**src/rtl/bf16_range_encoder.sv**
```systemverilog
// Two-stage encoder from a range index (0..31) to the bfloat16 lower bound index/8,
// with a built-in sweep of all indices. Define BF16_RANGE_ENCODER_UPPER_EN to add output_upper_x.
module bf16_range_encoder (
  input  logic        clk,
  input  logic        rst_n,
  input  logic [4:0]  input_index,
  input  logic        input_valid,
  output logic        input_ready,
  input  logic        sweep_start,
  output logic        sweep_busy,
  output logic [15:0] output_x,
  output logic [4:0]  output_index,
  output logic        output_valid,
`ifdef BF16_RANGE_ENCODER_UPPER_EN
  output logic [15:0] output_upper_x,
`endif
  input  logic        output_ready
);

  typedef enum logic {IDLE, SWEEP} state_t;

  state_t     state_q, state_d;
  logic [4:0] cnt_q, cnt_d;
  logic       inject;

  logic       vld_p1;
  logic [4:0] index_p1;
  logic [2:0] lead_p1;
`ifdef BF16_RANGE_ENCODER_UPPER_EN
  logic [2:0] lead_up_p1;
`endif

  logic       s1_ready, s2_ready, load_p1, adv_p2;
  logic [4:0] index_d;

  function automatic logic [2:0] lead_one(input logic [5:0] v);
    lead_one = 3'd0;
    for (int i = 0; i < 6; i++)
      if (v[i]) lead_one = 3'(i);
  endfunction

  // Bits below the leading one become the mantissa, left-aligned into 7 bits.
  function automatic logic [15:0] pack_bf16(input logic [5:0] v, input logic [2:0] p);
    logic [7:0] frac;
    frac = 8'(v) - (8'd1 << p);
    frac = frac << (3'd7 - p);
    if (v == 6'd0)
      pack_bf16 = 16'h0000;
    else
      pack_bf16 = {1'b0, 8'd124 + 8'(p), frac[6:0]};
  endfunction

  assign s2_ready    = !output_valid || output_ready;
  assign s1_ready    = !vld_p1 || s2_ready;
  assign adv_p2      = vld_p1 && s2_ready;
  assign sweep_busy  = (state_q == SWEEP);
  assign input_ready = !sweep_busy && s1_ready;

  always_comb begin
    state_d = state_q;
    cnt_d   = cnt_q;
    inject  = 1'b0;
    case (state_q)
      IDLE: begin
        if (sweep_start) begin
          state_d = SWEEP;
          cnt_d   = 5'd0;
        end
      end
      SWEEP: begin
        if (s1_ready) begin
          inject = 1'b1;
          if (cnt_q == 5'd31) state_d = IDLE;
          else                cnt_d   = cnt_q + 5'd1;
        end
      end
      default: state_d = IDLE;
    endcase
  end

  assign load_p1 = inject || (input_valid && input_ready);
  assign index_d = inject ? cnt_q : input_index;

  always_ff @(posedge clk or negedge rst_n) begin
    if (!rst_n) begin
      state_q        <= IDLE;
      cnt_q          <= 5'd0;
      vld_p1         <= 1'b0;
      output_valid   <= 1'b0;
      output_x       <= 16'h0000;
      output_index   <= 5'd0;
`ifdef BF16_RANGE_ENCODER_UPPER_EN
      output_upper_x <= 16'h0000;
`endif
    end else begin
      state_q <= state_d;
      cnt_q   <= cnt_d;
      if (load_p1)     vld_p1 <= 1'b1;
      else if (adv_p2) vld_p1 <= 1'b0;
      // Stage 1 -> stage 2: pack the registered index into bfloat16
      if (s2_ready) output_valid <= vld_p1;
      if (adv_p2) begin
        output_x       <= pack_bf16({1'b0, index_p1}, lead_p1);
        output_index   <= index_p1;
`ifdef BF16_RANGE_ENCODER_UPPER_EN
        output_upper_x <= pack_bf16(6'(index_p1) + 6'd1, lead_up_p1);
`endif
      end
    end
  end

  // Input -> stage 1: index and leading-one position (data only, qualified by vld_p1)
  always_ff @(posedge clk) begin
    if (load_p1) begin
      index_p1   <= index_d;
      lead_p1    <= lead_one({1'b0, index_d});
`ifdef BF16_RANGE_ENCODER_UPPER_EN
      lead_up_p1 <= lead_one(6'(index_d) + 6'd1);
`endif
    end
  end

endmodule

```
**config.mk**
```make
export PLATFORM = ihp-sg13g2
export DESIGN_NAME = bf16_range_encoder
export DESIGN_NICKNAME = d
export VERILOG_FILES = /design/src/rtl/bf16_range_encoder.sv
export SDC_FILE = /design/constraint.sdc
export NUM_CORES = 1
export LEC_CHECK = 0
export ABC_AREA = 1
export BUFFER_PORTS_ARGS = -buffer_cell sg13g2_buf_2
export CAP_MARGIN = 20
export CORE_MARGIN = 20
export CORE_UTILIZATION = 45
export CTS_CLUSTER_SIZE = 8
export DETAILED_ROUTE_END_ITERATION = 6
export GPL_ROUTABILITY_DRIVEN = 0
export PLACE_DENSITY = 0.7
export RECOVER_POWER = 100
export SLEW_MARGIN = 20
export SYNTH_ARGS = -nofsm -noshare
export SYNTH_HDL_FRONTEND = slang
export SYNTH_SLANG_ARGS = --single-unit
```
**constraint.sdc**
```tcl
create_clock -name clk -period 1.24 [get_ports clk]
set_clock_uncertainty 0.05 [all_clocks]
set_input_delay 0.062 -clock clk [delete_from_list [all_inputs] [get_ports clk]]
set_output_delay 0.062 -clock clk [all_outputs]
set_load 0.01 [all_outputs]
```
==> impl_metrics.json, run 1 <==
{
  "status": "finished, violations left",
  "violations": "negative setup slack",
  "clk_pin_slew_ns": 0.04,
  "fp.dieW_um": 124.1,
  "wl_per_cell_um": 19.80,
  "vias": 1562,
  "clock-sinks": 32,
  "wl_metal4_um": 114,
  "end_kind": "register",
  "grt_overflow": 0,
  "grt_max_degree": 9,
  "path_cells": "inv_2 -> nand2_2 -> nor2_1 -> xnor2_1 -> xor2_1 -> a21oi_1 -> nor3_1 -> nor2_1 -> a21oi_1",
  "die-area_um2": 15390,
  "drive_above_1_share_pct": 11.53,
  "cp_top_family": "XOR/XNOR gates",
  "reg2reg_slack_ns": -0.006,
  "crit_fanout": 6,
  "timing.slew.headroom_pct": 91.16,
  "cap_violations": 0,
  "diodes": 0,
  "firstDrtPassIters": 4,
  "holdWs_ns": 0.009327,
  "powerDensity_nw_per_um2": 1129,
  "hold_start": "output_ready",
  "port_buffers": 32,
  "rsz0062_at_grt": "yes",
  "row_count": 21,
  "start_util_pct": 47.97,
  "htree_levels": 3,
  "dp_slack_ns": -0.005447,
  "hold_viol": 0,
  "finalCritPeriodShare_pct": 100.4,
  "worstHoldPathCells": 3,
  "critPathSlowestCell": "dfrbpq_2",
  "fmax_mhz": 802.9,
  "drt_iter0_drc": 63,
  "ys_warn_count": 1,
  "setup.worst_path.start_class": "register",
  "tightest_slew_ns": 0.2216,
  "grtUsageTotal_pct": 5.546,
  "metal2Wirelength_um": 3329,
  "critical_path_arrival_ns": 1.29,
  "area_growth_pct": 18.43,
  "setup_viol": 1,
  "antenna_found_initial": 0,
  "syn_area_per_cell_um2": 14.33,
  "drv_fanout": 0,
  "min_path_type": "in2reg",
  "cts_buffers": 9,
  "fin_crit_ns": 1.246,
  "route.metal3.wl_um": 2398,
  "critical_path_required_ns": 1.29,
  "criticalPathCategory": "reg2reg",
  "crit_start": "lead_p1[0]$_SDFFCE_PP0P_",
  "core_area_um2": 6630,
  "route.detailed.drc": 0,
  "grt_pass1_vias": 1575,
  "grt_pass1_wl_um": 9460,
  "p_leak_nw": 192.2,
  "viasPerCell": 5.295,
  "hold_end": "output_valid$_DFFE_PN0P_",
  "nets": 307,
  "irDropWorstVdd_v": 0.007859,
  "root_buffer": "buf_4",
  "ant_nets": 0,
  "ys_seq_elements": 32,
  "hpwl_um": 4740,
  "totalWireLength_um": 5842,
  "clk_latency_ns": 0.22,
  "synth.distinct_cells": 26,
  "netlist_instances": 222,
  "slew_viol_final": 0,
  "crit_buf_inv": 1,
  "ys_seq_area_share_pct": 49.29,
  "syn_area_um2": 3181,
  "fin_ws_ns": -0.005507,
  "die_h_um": 124.1,
  "rr_worst_depth": 9,
  "slowest_delay_ns": 0.21,
  "n_tap_cell": 0,
  "tritoncts": "done",
  "io_pins": 34,
  "clk_path_buf_depth": 2,
  "r2r-start": "lead_p1[0]$_SDFFCE_PP0P_",
  "r2r_end": "output_x[4]$_DFFE_PN0P_"
}
sequential cells by signal, indices dropped and copies added (netlist names):
name          count
index_p1          5
vld_p1            1
output_x         11
output_valid      1
lead_p1           3
cnt_q             5
output_index      5
sweep_busy        1
tightest hold or removal path, cell delays in order:
cell	delay (ns)
buf_2	0.05
nand2b_1	0.08
nand2_1	0.05
cells by family (layout without fill, tap and decap cells):
group | count (synthesis) | count (layout) | synth area share [%]
multiplexers | 1 | 1 | 0.5705
AO/OA/AOI/OAI | 54 | 54 | 16.20
flip-flops | 32 | 32 | 49.29
other | 2 | 9 | 0.4564
XOR/XNOR | 5 | 5 | 2.282
buffers and inverters | 47 | 113 | 10.44
AND/OR/NAND/NOR | 81 | 81 | 20.77
report_power, final:
| part | internal, mW | switching (mW) |
|---|---|---|
| logic | 0.622 | 0.993 |
| registers | 1.99 | 0.150 |
| clock network | 0.265 | 0.227 |
layer usage:
layer | GRT usage [%] | vias to the layer above | share of wire [%]
Metal5 | 0 | - | 0
Metal4 | 0.03025 | 0 | 2.0
Metal3 | 7.836 | 26 | 41
Metal2 | 15.28 | 662 | 57
Metal1 | - | 874 | -
cell usage after synthesis, drive strengths merged:
| master | instances | share of area [%] |
|---|---|---|
| nor2b | 2 | 0.57 |
| tiehi | 1 | 0.23 |
| buf | 11 | 4.2 |
| a22oi | 5 | 1.7 |
| a21oi | 20 | 5.9 |
| a21o | 3 | 1.2 |
| o21ai | 26 | 7.4 |
| nand2 | 37 | 9.1 |
| tielo | 1 | 0.23 |
| mux2 | 1 | 0.57 |
| nor2 | 21 | 4.9 |
| nor3 | 3 | 0.86 |
| nand3 | 12 | 3.4 |
| nor4 | 1 | 0.34 |
| nand2b | 4 | 1.1 |
| inv | 36 | 6.2 |
| xor2 | 1 | 0.46 |
| dfrbpq | 32 | 49 |
| nand3b | 1 | 0.40 |
| xnor2 | 4 | 1.8 |
cells in the final DEF, fill, tap and decap left out, types with 3 or more instances in the layout:
master and instances:
nand3_1 12, a22oi_1 5, dfrbpq_1 30, nand2_1 31, xnor2_1 4, nor2_1 18
a21oi_1 18, buf_4 9, nand2_2 6, nand2b_1 4, buf_1 57, inv_1 34
nor2_2 3, nor3_1 3, tiehi 8, buf_2 10, o21ai_1 26, a21o_1 3
what timing repair did:
item	in CTS	in global routing
setup endpoints to repair	3	12
resized for setup	1	5
pin swaps	1	5
setup buffers	0	2
hold buffers	1	0
gates cloned	0	0
endpoints found under the hold margin	2	0
worst max path at each step:
| stage | to | depth (start not counted) | slack [ns] |
|---|---|---|---|
| final | output_x[4]$_DFFE_PN0P_ | 9 | -0.006 |
| after global routing | output_x[5]$_DFFE_PN0P_ | 12 | -0.08 |
| after CTS | output_x[5]$_DFFE_PN0P_ | 11 | 0.005 |
| after detailed placement | output_x[5]$_DFFE_PN0P_ | 11 | -0.005 |
| after global placement | output_x[5]$_DFFE_PN0P_ | 12 | -0.0003 |
| after floorplan | output_x[4]$_DFFE_PN0P_ | 12 | 0.04 |
metrics by stage:
stage	total power, mW	instance area (um^2)	std cells	utilization, %	TNS [ns]
floorplan	3.256	3231	229	-	0
global placement	3.792	3631	283	54.76	-0.0003473
detailed placement	3.824	3631	283	54.76	-0.005447
CTS	4.330	3779	293	57.01	0
global route	4.584	3767	295	56.81	-0.5714
finish	4.252	3767	295	56.81	-0.005507
layout make-up:
| class | instances | area [um^2] |
|---|---|---|
| clock buffer | 9 | 130.6 |
| multi-input combinational | 141 | 1279 |
| timing repair buffer | 68 | 520.7 |
| sequential | 32 | 1571 |
| tie | 9 | 65.32 |
| inverter | 36 | 199.6 |
| fill | 399 | 2863 |
Note: power is estimated with default switching activity, not from simulation.
==> inputs of run 2 (changes only) <==
- RECOVER_POWER: 100 -> not set
==> run 2 against run 1 <==
  * The run still ends with negative setup slack unresolved
  * Routed wire length is essentially flat
  * Clock-buffer cell count is the same
  * Power grew 1.7%
  * Non-clock buffer count is the same
  * Worst hold slack lost 0.0011 ns
  * Register-to-register slack is essentially flat
  * Via count shrank 0.77%
  * Fmax shrank 0.21%
  * Combinational power grew 4%
  * Critical path type unchanged
  * Largest cell class unchanged
  * Largest power group unchanged
==> impl_metrics.json, run 2 (synthesis results as in run 1) <==
{
  "tritoncts": "done",
  "wl_per_cell_um": 19.80,
  "critical_path_arrival_ns": 1.29,
  "dp_slack_ns": -0.005447,
  "finalCritPeriodShare_pct": 100.7,
  "violations": "negative setup slack",
  "irDropWorstVdd_v": 0.007048,
  "grt_pass1_vias": 1575,
  "largest_reg_flops": 11,
  "root_buffer": "buf_4",
  "final_cell_mix": "34 x inv_1, 34 x buf_2, 33 x buf_1",
  "finalNonFillerCells": 295,
  "drv_fanout": 0,
  "criticalPathCategory": "reg2reg",
  "die-area_um2": 15390,
  "p_leak_nw": 191.3,
  "hpwl_um": 4740,
  "port_buffers": 32,
  "core_area_um2": 6630,
  "viasPerCell": 5.254,
  "grtUsageTotal_pct": 5.546,
  "grt_pass1_wl_um": 9460,
  "fmax_mhz": 801.2,
  "row_count": 21,
  "nFillCells": 394,
  "ant_nets": 0,
  "antenna_found_initial": 0,
  "drive_above_1_share_pct": 19.66,
  "largest_register": "output_x",
  "nets": 307,
  "min_path_type": "in2reg",
  "end_kind": "register",
  "die_h_um": 124.1,
  "slew_viol_final": 0,
  "clk_path_buf_depth": 2,
  "crit_fanout": 6,
  "fin_area_um2": 3810,
  "htree_levels": 3,
  "critical_path_required_ns": 1.29,
  "place_area_um2": 3631,
  "clock-sinks": 32,
  "cts_buffers": 9,
  "cap_violations": 0,
  "setup_viol": 1,
  "powerDensity_nw_per_um2": 1134,
  "fin_tns_setup_ns": -0.008082,
  "totalWireLength_um": 5841,
  "timing.slew.headroom_pct": 91.20,
  "fp.dieW_um": 124.1,
  "grt_overflow": 0,
  "status": "finished, violations left",
  "tightest_slew_ns": 0.2206,
  "clk_pin_slew_ns": 0.04,
  "drt_iter0_drc": 53,
  "hold_viol": 0,
  "rsz0062_at_grt": "yes",
  "route.detailed.drc": 0,
  "clk_latency_ns": 0.22,
  "area_growth_pct": 19.79,
  "firstDrtPassIters": 4,
  "fin_crit_ns": 1.248,
  "io_pins": 34,
  "vias": 1550,
  "start_util_pct": 47.97,
  "dp_cells": 283,
  "n_tap_cell": 0,
  "grt_max_degree": 9,
  "fin_ws_ns": -0.008082,
  "setup.worst_path.start_class": "register",
  "diodes": 0
}
==> run 2: cell types whose count changed in the layout (fill, tap and decap cells not counted) <==
cell,previous run,this run
buf_1,57,33
buf_2,10,34
==> run 2: stage by stage <==
| step | hold WS [ns] | power [mW] | utilization [%] |
|---|---|---|---|
| finish | 0.008182 | 4.322 | 57.47 |
| global route | 0.006795 | 4.644 | 57.47 |
| CTS | 0.0005341 | 4.330 | 57.01 |
| detailed placement | 0.1804 | 3.824 | 54.76 |
| global placement | 0.1759 | 3.792 | 54.76 |
| floorplan | 0.09559 | 3.256 | - |
==> run 2: path summary, 6_finish.rpt <==
path,from,endpoint,slack (ns),cells past startpoint
worst min-delay path,output_ready,output_valid$_DFFE_PN0P_,0.008,3
worst max-delay path,lead_p1[0]$_SDFFCE_PP0P_,output_x[4]$_DFFE_PN0P_,-0.008,9
worst min register to register,output_index[0]$_DFFE_PN0P_,output_index[0]$_DFFE_PN0P_,0.25,2
max in group asynchronous,rst_n,cnt_q[2]$_DFFE_PN0P_,0.80,2
min in group asynchronous,rst_n,output_x[3]$_DFFE_PN0P_,0.05,1
worst max register to register,lead_p1[0]$_SDFFCE_PP0P_,output_x[4]$_DFFE_PN0P_,-0.008,9
==> run 2: power breakdown <==
part           internal, mW  total [mW]  switching [mW]
Clock                 0.265       0.494           0.229
Sequential             1.99        2.15           0.155
Combinational         0.682        1.68           0.997
Total                  2.94        4.32            1.38
==> run 2: layout make-up <==
cell class | count | area (um^2) | area share, %
clock buffers | 9 | 130.6 | 3.429
flip-flops and latches | 32 | 1571 | 41.24
inverters | 36 | 199.6 | 5.238
tie cells | 9 | 65.32 | 1.714
multi-input cells | 141 | 1279 | 33.57
repair buffers | 68 | 564.3 | 14.81
==> run 2: worst max-delay path, cell delays in order, from the launching register on <==
cell	delay [ns]
dfrbpq_2	0.21
inv_2	0.05
nand2_2	0.05
nor2_1	0.07
xnor2_1	0.17
xor2_1	0.17
a21oi_1	0.12
nor3_1	0.10
nor2_1	0.06
a21oi_1	0.07
==> run 2: timing repair <==
item	in CTS	in global routing
setup endpoints to repair	3	12
hold buffers	1	0
pin swaps	1	5
hold endpoints to repair	2	0
gates resized for setup	1	5
setup buffers	0	2
==> run 2: per-layer routing <==
metal / share of wire, % / wire length [um] / GRT usage [%]
Metal4: 1.7 / 100 / 0.03025
Metal3: 41 / 2372 / 7.836
Metal2: 58 / 3369 / 15.28
Metal5: 0 / 0 / 0
